==> src/rtl/hmm_pkg.sv <==
// Shared constants and fixed-point helpers for the HMM forward engine.
// Probabilities are unsigned Q0.DATA_PREC fractions carried in 32-bit helpers.
package hmm_pkg;

    localparam int HIDDEN_STATES_DEF   = 4;
    localparam int OBSERVED_STATES_DEF = 4;
    localparam int DATA_PREC_DEF       = 16;

    typedef logic [DATA_PREC_DEF-1:0] prob_t;

    // Q0.prec product, truncated toward zero.
    function automatic logic [31:0] mul(
        input logic [31:0] a,
        input logic [31:0] b,
        input int unsigned prec
    );
        logic [63:0] p;
        p = {32'd0, a} * {32'd0, b};
        p = p >> prec;
        return p[31:0];
    endfunction

    // Sum clamped to the largest Q0.prec value (all ones).
    function automatic logic [31:0] sat_add(
        input logic [63:0] a,
        input logic [63:0] b,
        input int unsigned prec
    );
        logic [63:0] s;
        logic [63:0] lim;
        s   = a + b;
        lim = (64'd1 << prec) - 64'd1;
        return (s > lim) ? lim[31:0] : s[31:0];
    endfunction

endpackage

==> src/rtl/hmm_mac_unit.sv <==
// Registered multiply-accumulate for one alpha term per cycle.
// Ports: clk/rst, clr/en control acc; first selects pi*emm over alpha*trans*emm; sum_sat = sat(acc+term).
module hmm_mac_unit
    import hmm_pkg::*;
#(
    parameter int DATA_PREC = DATA_PREC_DEF,
    parameter int ACC_W     = DATA_PREC + 2
) (
    input  logic                 clk,
    input  logic                 rst,
    input  logic                 clr,
    input  logic                 en,
    input  logic                 first,
    input  logic [DATA_PREC-1:0] alpha_k,
    input  logic [DATA_PREC-1:0] trans_kj,
    input  logic [DATA_PREC-1:0] emm_jo,
    input  logic [DATA_PREC-1:0] pi_j,
    output logic [DATA_PREC-1:0] sum_sat
);

    logic [DATA_PREC-1:0] te;
    logic [DATA_PREC-1:0] term;
    logic [ACC_W-1:0]     acc;

    always_comb begin
        te = DATA_PREC'(mul(32'(trans_kj), 32'(emm_jo), DATA_PREC));
        if (first)
            term = DATA_PREC'(mul(32'(pi_j), 32'(emm_jo), DATA_PREC));
        else
            term = DATA_PREC'(mul(32'(alpha_k), 32'(te), DATA_PREC));
        sum_sat = DATA_PREC'(sat_add(64'(acc), 64'(term), DATA_PREC));
    end

    // acc holds at most H-1 partial terms, so ACC_W never overflows.
    always_ff @(posedge clk) begin
        if (rst || clr)
            acc <= '0;
        else if (en)
            acc <= acc + ACC_W'(term);
    end

endmodule

==> src/rtl/hmm_forward_engine.sv <==
// Streaming HMM forward algorithm: one MAC per cycle, alpha vector per symbol.
// Ports: obs_* in (valid/ready), alpha_* out (valid/ready), lik_valid/likelihood at sequence end.
module hmm_forward_engine
    import hmm_pkg::*;
#(
    parameter int HIDDEN_STATES   = HIDDEN_STATES_DEF,
    parameter int OBSERVED_STATES = OBSERVED_STATES_DEF,
    parameter int DATA_PREC       = DATA_PREC_DEF
) (
    input  logic clk,
    input  logic rst,
    input  logic [HIDDEN_STATES-1:0][HIDDEN_STATES-1:0][DATA_PREC-1:0]   trans,
    input  logic [HIDDEN_STATES-1:0][OBSERVED_STATES-1:0][DATA_PREC-1:0] emm,
    input  logic [HIDDEN_STATES-1:0][DATA_PREC-1:0] stationary_distribution,
    input  logic obs_valid,
    output logic obs_ready,
    input  logic [$clog2(OBSERVED_STATES)-1:0] obs,
    input  logic obs_last,
    output logic alpha_valid,
    input  logic alpha_ready,
    output logic [HIDDEN_STATES-1:0][DATA_PREC-1:0] alpha_out,
    output logic alpha_last,
    output logic lik_valid,
    output logic [DATA_PREC-1:0] likelihood
);

    localparam int JW    = $clog2(HIDDEN_STATES);
    localparam int OW    = $clog2(OBSERVED_STATES);
    localparam int ACC_W = DATA_PREC + JW + 1;

    localparam logic [1:0] S_IDLE    = 2'd0;
    localparam logic [1:0] S_COMPUTE = 2'd1;
    localparam logic [1:0] S_OUT     = 2'd2;
    localparam logic [1:0] S_LIK     = 2'd3;

    logic [1:0]    state;
    logic          first;
    logic          last_q;
    logic [OW-1:0] obs_q;
    logic [JW-1:0] j;
    logic [JW-1:0] k;
    logic [HIDDEN_STATES-1:0][DATA_PREC-1:0] nxt;
    logic [HIDDEN_STATES-1:0][DATA_PREC-1:0] alpha;

    logic [DATA_PREC-1:0] emm_sel;
    logic [DATA_PREC-1:0] sum_sat;
    logic [DATA_PREC-1:0] lik_sum;
    logic [31:0]          lik_acc;
    logic                 j_last;
    logic                 k_last;
    logic                 mac_clr;
    logic                 mac_en;

    assign j_last = (j == JW'(HIDDEN_STATES - 1));
    assign k_last = (k == JW'(HIDDEN_STATES - 1));

    // Symbols outside the alphabet match no column and see emission 0.
    always_comb begin
        emm_sel = '0;
        for (int o = 0; o < OBSERVED_STATES; o++)
            if (obs_q == OW'(o))
                emm_sel = emm[j][o];
    end

    always_comb begin
        lik_acc = '0;
        for (int h = 0; h < HIDDEN_STATES; h++)
            lik_acc = sat_add(64'(lik_acc), 64'(nxt[h]), DATA_PREC);
        lik_sum = DATA_PREC'(lik_acc);
    end

    assign mac_clr = (state == S_IDLE && obs_valid) ||
                     (state == S_COMPUTE && !first && k_last);
    assign mac_en  = (state == S_COMPUTE) && !first;

    hmm_mac_unit #(
        .DATA_PREC (DATA_PREC),
        .ACC_W     (ACC_W)
    ) u_mac (
        .clk      (clk),
        .rst      (rst),
        .clr      (mac_clr),
        .en       (mac_en),
        .first    (first),
        .alpha_k  (alpha[k]),
        .trans_kj (trans[k][j]),
        .emm_jo   (emm_sel),
        .pi_j     (stationary_distribution[j]),
        .sum_sat  (sum_sat)
    );

    always_ff @(posedge clk) begin
        if (rst) begin
            state      <= S_IDLE;
            first      <= 1'b1;
            last_q     <= 1'b0;
            obs_q      <= '0;
            j          <= '0;
            k          <= '0;
            nxt        <= '0;
            alpha      <= '0;
            likelihood <= '0;
        end else begin
            unique case (state)
                S_IDLE: begin
                    if (obs_valid) begin
                        obs_q  <= obs;
                        last_q <= obs_last;
                        j      <= '0;
                        k      <= '0;
                        state  <= S_COMPUTE;
                    end
                end
                S_COMPUTE: begin
                    // First step: acc stays 0, so sum_sat is just pi*emm.
                    if (first || k_last) begin
                        nxt[j] <= sum_sat;
                        k      <= '0;
                        j      <= j + 1'b1;
                        if (j_last)
                            state <= S_OUT;
                    end else begin
                        k <= k + 1'b1;
                    end
                end
                S_OUT: begin
                    if (alpha_ready) begin
                        alpha <= nxt;
                        if (last_q) begin
                            likelihood <= lik_sum;
                            state      <= S_LIK;
                        end else begin
                            first <= 1'b0;
                            state <= S_IDLE;
                        end
                    end
                end
                S_LIK: begin
                    first <= 1'b1;
                    state <= S_IDLE;
                end
                default: state <= S_IDLE;
            endcase
        end
    end

    assign obs_ready   = (state == S_IDLE);
    assign alpha_valid = (state == S_OUT);
    assign alpha_last  = (state == S_OUT) && last_q;
    assign alpha_out   = nxt;
    assign lik_valid   = (state == S_LIK);

endmodule

==> config.mk <==
export PLATFORM = ihp-sg13g2
export DESIGN_NAME = hmm_forward_engine
export DESIGN_NICKNAME = d
export VERILOG_FILES = /design/src/rtl/hmm_pkg.sv /design/src/rtl/hmm_mac_unit.sv /design/src/rtl/hmm_forward_engine.sv
export SDC_FILE = /design/constraint.sdc
export NUM_CORES = 2
export LEC_CHECK = 0
export BUFFER_PORTS_ARGS = -buffer_cell sg13g2_buf_2
export CAP_MARGIN = 5
export CORE_MARGIN = 20
export CORE_UTILIZATION = 60
export DETAILED_ROUTE_END_ITERATION = 10
export GPL_ROUTABILITY_DRIVEN = 0
export PLACE_DENSITY = 0.77
export SYNTH_ARGS = -nofsm -noshare
export SYNTH_HDL_FRONTEND = slang
export SYNTH_SLANG_ARGS = --single-unit
==> constraint.sdc <==
create_clock -name clk -period 10.1 [get_ports clk]
set_input_delay 0.505 -clock clk [delete_from_list [all_inputs] [get_ports clk]]
set_output_delay 0.505 -clock clk [all_outputs]
set_load 0.02 [all_outputs]
# After elaboration in Yosys (flattened, before gate mapping)
# Index checks and enable logic that the tools add are counted.
totals:
  output_inout_bits: 84
  reg_bits: 173
  elab_cells: 105
classes:
  reduce_logical: 21
  n_mul: 3
  magnitude_cmp: 8
  add_sub_neg: 7
  eq_ne: 13
  muxes: 37
op_table:
  columns: ["operator", "n"]
  rows:
  - ["binary-select mux 64 bit (select 2 bit)", 2]
  - ["2-to-1 mux 16 bit", 12]
  - ["2-to-1 mux 64 bit", 2]
  - ["binary-select mux 16 bit (select 2 bit)", 3]
  - ["multiplier 16 x 16 -> 32 bit", 3]
  - ["bitwise mux 64 bit", 1]
  - ["demux 16 bit (select 2 bit)", 1]
  - ["adder 19 x 16 -> 20 bit", 1]
  - ["> comparator 20 x 16 -> 1 bit, second input constant", 1]
  - ["adder 18 x 16 -> 19 bit", 1]
  - ["adder 19 x 16 -> 19 bit", 1]
  - ["> comparator 19 x 16 -> 1 bit, second input constant", 1]
  - ["adder 17 x 16 -> 18 bit", 1]
  - ["> comparator 18 x 16 -> 1 bit, second input constant", 1]
  - ["2-to-1 mux 18 bit", 1]
  - ["adder 16 x 16 -> 17 bit", 1]
  - ["> comparator 17 x 16 -> 1 bit, second input constant", 1]
  - ["2-to-1 mux 17 bit", 1]
  - ["> comparator 16 bit, second input constant", 1]
  - ["2-to-1 mux 2 bit", 8]
  - ["== test 2 bit, second input constant", 6]
  - ["AND reduction 3 bit", 3]
  - ["one-hot mux 2 bit (2 select lines)", 2]
  - ["one-hot mux 2 bit (4 select lines)", 1]
  - ["other kinds (15)", 33]

# Depth between registers and ports, before layout
depth:
  ltp_word: 13
  depth_mapped: 86
  ltp_nobuf: 56

# Hierarchy
# From an unflattened synthesis, not the netlist that was laid out.
hier_totals:
  hier_cells: 7895
  area_unflattened_um2: 91099.2
by_module_without_submodules:
  columns: ["module", "area_per_inst_um2", "cells_each", "instances"]
  rows:
  - ["hmm_mac_unit", 64172.6, 6241, 1]
  - ["hmm_forward_engine", 26926.7, 1654, 1]

# Worst setup path before layout
# OpenSTA, ideal clock, no wires.
synth_path:
  path_kind: "input-to-reg"
  start: "input emm[243] in the netlist's numbering"
  end: "register nxt (netlist bit alpha_out[21])"
  arrival_time_ns: 8.511
  path_slack_ns: 1.465
  stages: 75
  setup_time_ns: 0.124
  cell_sequence: "mux4_1 > a22oi_1 > buf_4 > buf_8 > a22oi_1 > buf_2 > xnor2_1 > xnor2_1 > buf_8 > xor2_1 > xnor2_1 > xnor2_1 > nand3b_1 > a221oi_1 > buf_4 > a21o_1 > nand4_1 > xor2_1 > [... 39 more ...] > buf_4 > o21ai_1 > a21oi_2 > o21ai_1 > nand2b_1 > nand4_1 > o21ai_1 > a221oi_1 > or3_1 > buf_4 > o21ai_1 > o21ai_1 > a21oi_2 > buf_8 > buf_16 > nor3_2 > o21ai_1 > nor2b_2"
synth_between:
  elab_chain_cells: 10
synth_rtl:
  columns: ["item", "line_no", "source"]
  rows:
  - ["from (decl)", "hmm_forward_engine.sv:13", "input logic [HIDDEN_STATES-1:0][OBSERVED_STATES-1:0][DATA_PREC-1:0] emm,"]
  - ["binary-select mux 64 bit (select 2 bit) *", "hmm_forward_engine.sv:62", "emm_sel = emm[j][o];"]
  - ["2-to-1 mux 64 bit (not written as such) *", "hmm_forward_engine.sv:62", null]
  - ["2-to-1 mux 16 bit *", "hmm_forward_engine.sv:61", "if (obs_q == OW'(o))"]
  - ["multiplier 16 x 16 -> 32 bit (2 in series)", "hmm_pkg.sv:18", "p = {32'd0, a} * {32'd0, b};"]
  - ["2-to-1 mux 16 bit *", "hmm_mac_unit.sv:27", "if (first)"]
  - ["adder 19 x 16 -> 20 bit *", "hmm_pkg.sv:31", "s = a + b;"]
  - ["> comparator 20 x 16 -> 1 bit", "hmm_pkg.sv:33", "return (s > lim) ? lim[31:0] : s[31:0];"]
  - ["2-to-1 mux 16 bit *", "hmm_pkg.sv:33", null]
  - ["bitwise mux 64 bit *", "hmm_forward_engine.sv:117", "nxt[j] <= sum_sat;"]
  - ["to (signal, indexed assignment)", "hmm_forward_engine.sv:117", null]
  - ["to (decl)", "hmm_forward_engine.sv:42", "logic [HIDDEN_STATES-1:0][DATA_PREC-1:0] nxt;"]
# Mark *: on every way between the ends. The rest lies on a longest branch, timed or not. The select of a mux whose other input is x is not followed.
# A chain may end at the register's enable or synchronous reset.

# Final worst setup path
layout_path:
  start: "register obs_q[1]"
  end: "register nxt (netlist bit alpha_out[21])"
layout_between:
  elab_chain_cells: 12
layout_rtl:
  columns: ["item", "line_no", "source"]
  rows:
  - ["from (decl)", "hmm_forward_engine.sv:39", "logic [OW-1:0] obs_q;"]
  - ["from (signal assigned)", "hmm_forward_engine.sv:107", "obs_q <= obs;"]
  - ["zero test 2 bit", "hmm_forward_engine.sv:61", null]
  - ["2-to-1 mux 16 bit (3 in series)", "hmm_forward_engine.sv:61", null]
  - ["2-to-1 mux 16 bit *", "hmm_forward_engine.sv:61", null]
  - ["multiplier 16 x 16 -> 32 bit (2 in series)", "hmm_pkg.sv:18", null]
  - ["2-to-1 mux 16 bit *", "hmm_mac_unit.sv:27", null]
  - ["adder 19 x 16 -> 20 bit *", "hmm_pkg.sv:31", null]
  - ["> comparator 20 x 16 -> 1 bit", "hmm_pkg.sv:33", null]
  - ["2-to-1 mux 16 bit *", "hmm_pkg.sv:33", null]
  - ["bitwise mux 64 bit *", "hmm_forward_engine.sv:117", null]
# Mark *: on every way between the ends. The rest lies on a longest branch, timed or not.

==> results.ini <==
[global_route]
grt_antenna_before_repair = 1
grt_pass1_wl_um = 383000
grt_overflow = 0
grt_pass1_vias = 53855
grt_max_degree = 17
grt_usage = 0.171

[finish]
layout-drive-gt1-share = 0.136
syn2layout_area_growth_pct = 9.78
fin_nets = 9723
final_common_cell = nand2_1
fin_area_um2 = 103000
fin_cells = 9152
mostFrequentLayoutCells = nand2_1, xnor2_1, buf_1

[placement]
hpwl_um = 224000
placed_area_um2 = 94500
io_buffers = 666
placed_cells = 8484

[setup_path]
endpoint_kind = register
cp.required_ps = 10290
crit_type = register to register
r2r_slack_ps = 120
worstPathMaxFanout = 7
crit_end = alpha_out[21]$_SDFFE_PP0P_
slowest_delay_ps = 310
crit_path_start_kind = register
r2r_end = alpha_out[21]$_SDFFE_PP0P_
crit_start = obs_q[1]$_SDFFE_PP0P_
path_common_cell = xnor2_1
arrival_ps = 10170
r2r_start = obs_q[1]$_SDFFE_PP0P_
slowest_stage = and2_1
ff2ff_path_depth = 69

[synthesis]
synth_cells = 8196
syn_area_um2 = 94300
syn_avg_cell_area_um2 = 11.5
synth_area_leader_cell = xnor2_1
yosys.cell_types.count = 42
ys_warn_count = 1
ys_seq_elements = 173
synth_top_area_share = 0.150
ys_seq_area_frac = 0.0899
synth_area_leaders = xnor2_1, nand2_1, dfrbpq_1
ys.flop_type = dfrbpq_1

[timing]
fin_skew_ps = 67.0
worstMarginPinSlew_ps = 672
timing.final.crit_share = 0.988
timing.fmax_mhz = 100
hold_viol = 0
rsz0062_at_grt = true
setup_viol_count_final = 0
finalMaxSlewViolations = 0
min_period_ps = 9980
slew_headroom = 0.732
drv_fanout = 1

[route]
drt-wirelength-per-cell_um = 29.9
drtIter0Drc = 5062
dr.pass1.iters = 5
vias = 60872
via_per_inst = 6.65
drc = 0
final_antenna_net_count = 0
wl_um = 273000

[floorplan]
die_h_um = 436
die_area_um2 = 190000
dieWidth_um = 436
rows = 104
initial_core_util = 0.606
tap_cells = 0
io_pins = 667
coreArea_um2 = 156000

[status]
violations = fanout limit
outcome = complete, but fails checks

[flow_run]
cap_violations = 0

[clock_network]
cts_buffers = 49
hold_buffers = 0
clk_path_buf_depth = 3
root_buffer = buf_16
cts_htree_levels = 5
clk_pin_slew_ps = 30
clock_latency_ps = 340
cts_tree = done
cts_sinks = 173

[min_path]
worstHoldPathType = register to register

[timing repair]
action | 4_1_cts | 5_1_grt
setup endpoints to repair | 70 | 73
gates resized for setup | 11 | 323
pin swaps | 44 | 473
gates cloned | 0 | 0
setup buffers | 65 | 542
[worst min-delay path by stage]
stage                          startpoint                      to  slack, ps  cells past startpoint
2_1_floorplan      alpha[48]$_SDFFE_PP0P_  alpha[48]$_SDFFE_PP0P_        280                      2
3_3_place_gp       alpha[18]$_SDFFE_PP0P_  alpha[18]$_SDFFE_PP0P_        290                      2
3_5_place_dp       alpha[32]$_SDFFE_PP0P_  alpha[32]$_SDFFE_PP0P_        290                      2
4_1_cts        alpha_out[36]$_SDFFE_PP0P_  alpha[36]$_SDFFE_PP0P_        290                      2
5_1_grt        alpha_out[33]$_SDFFE_PP0P_  alpha[33]$_SDFFE_PP0P_        260                      2
6_report           alpha[14]$_SDFFE_PP0P_  alpha[14]$_SDFFE_PP0P_        300                      2
[Yosys cell counts, types with 43 or more instances]
library cell,n
and2_1,226
o21ai_1,692
xnor2_1,976
inv_1,231
buf_2,230
mux2_1,57
or3_1,55
or2_1,126
buf_8,87
nor2b_1,147
xor2_1,349
dfrbpq_1,173
buf_1,703
nand2_1,1244
buf_4,148
a221oi_1,104
nand3_1,147
nor3_1,105
mux4_1,161
nand4_1,73
and3_1,43
nor2_1,637
nand2b_1,148
a21o_1,227
a22oi_1,363
a21oi_1,548
[layer usage]
metal	GRT usage	wire length [um]	part of all wire
Metal2	0.380	120000	0.44
Metal3	0.279	118000	0.43
Metal4	0.0184	27100	0.099
Metal5	0.0147	7870	0.029
[stage by stage]
step / setup slack [ps] / TNS, ps / util / hold slack, ps
finish: 123 / 0 / 0.665 / 297
global route: -532 / -31040 / 0.665 / 258
CTS: 4.96 / 0 / 0.626 / 292
detailed placement: -486 / -28630 / 0.607 / 293
global placement: -222 / -11090 / 0.607 / 286
floorplan: 1460 / 0 / - / 276
[registers in the layout (all words and copies together), names as in the netlist]
signal	flops
alpha	64
alpha_out	64
first	1
j	2
k	2
last_q	1
likelihood	16
obs_q	2
state	2
u_mac.acc	19
[cell families after synthesis]
logic type	synth area share
xor+xnor	0.204
simple gates	0.273
compound gates	0.211
buf+inv	0.146
flops	0.0899
other cells	0.0000770
mux	0.0761
[cell type report]
cell class              instances  area (um^2)
clock buffers                  49         2220
inverters                     235         1290
repair buffers               1914        17700
multi-input cells            6594        72500
diodes                          1         5.44
fillers                      8172        52200
clock inverters                13         70.8
flip-flops and latches        173         8480
tie cells                     173         1260
[critical path, delay by kind of cell (launching register included)]
kind	cells	cell delay (ps)
xor gates and xnor gates	20	3080
AOI/OAI and AO/OA	21	2900
and+or+nand+nor	14	1990
buffers and inverters	14	1610
DFF	1	280
Power is left out: the tool's default activity adds up to more than one toggle a clock period on the data nets, which glitch-free logic cannot reach.
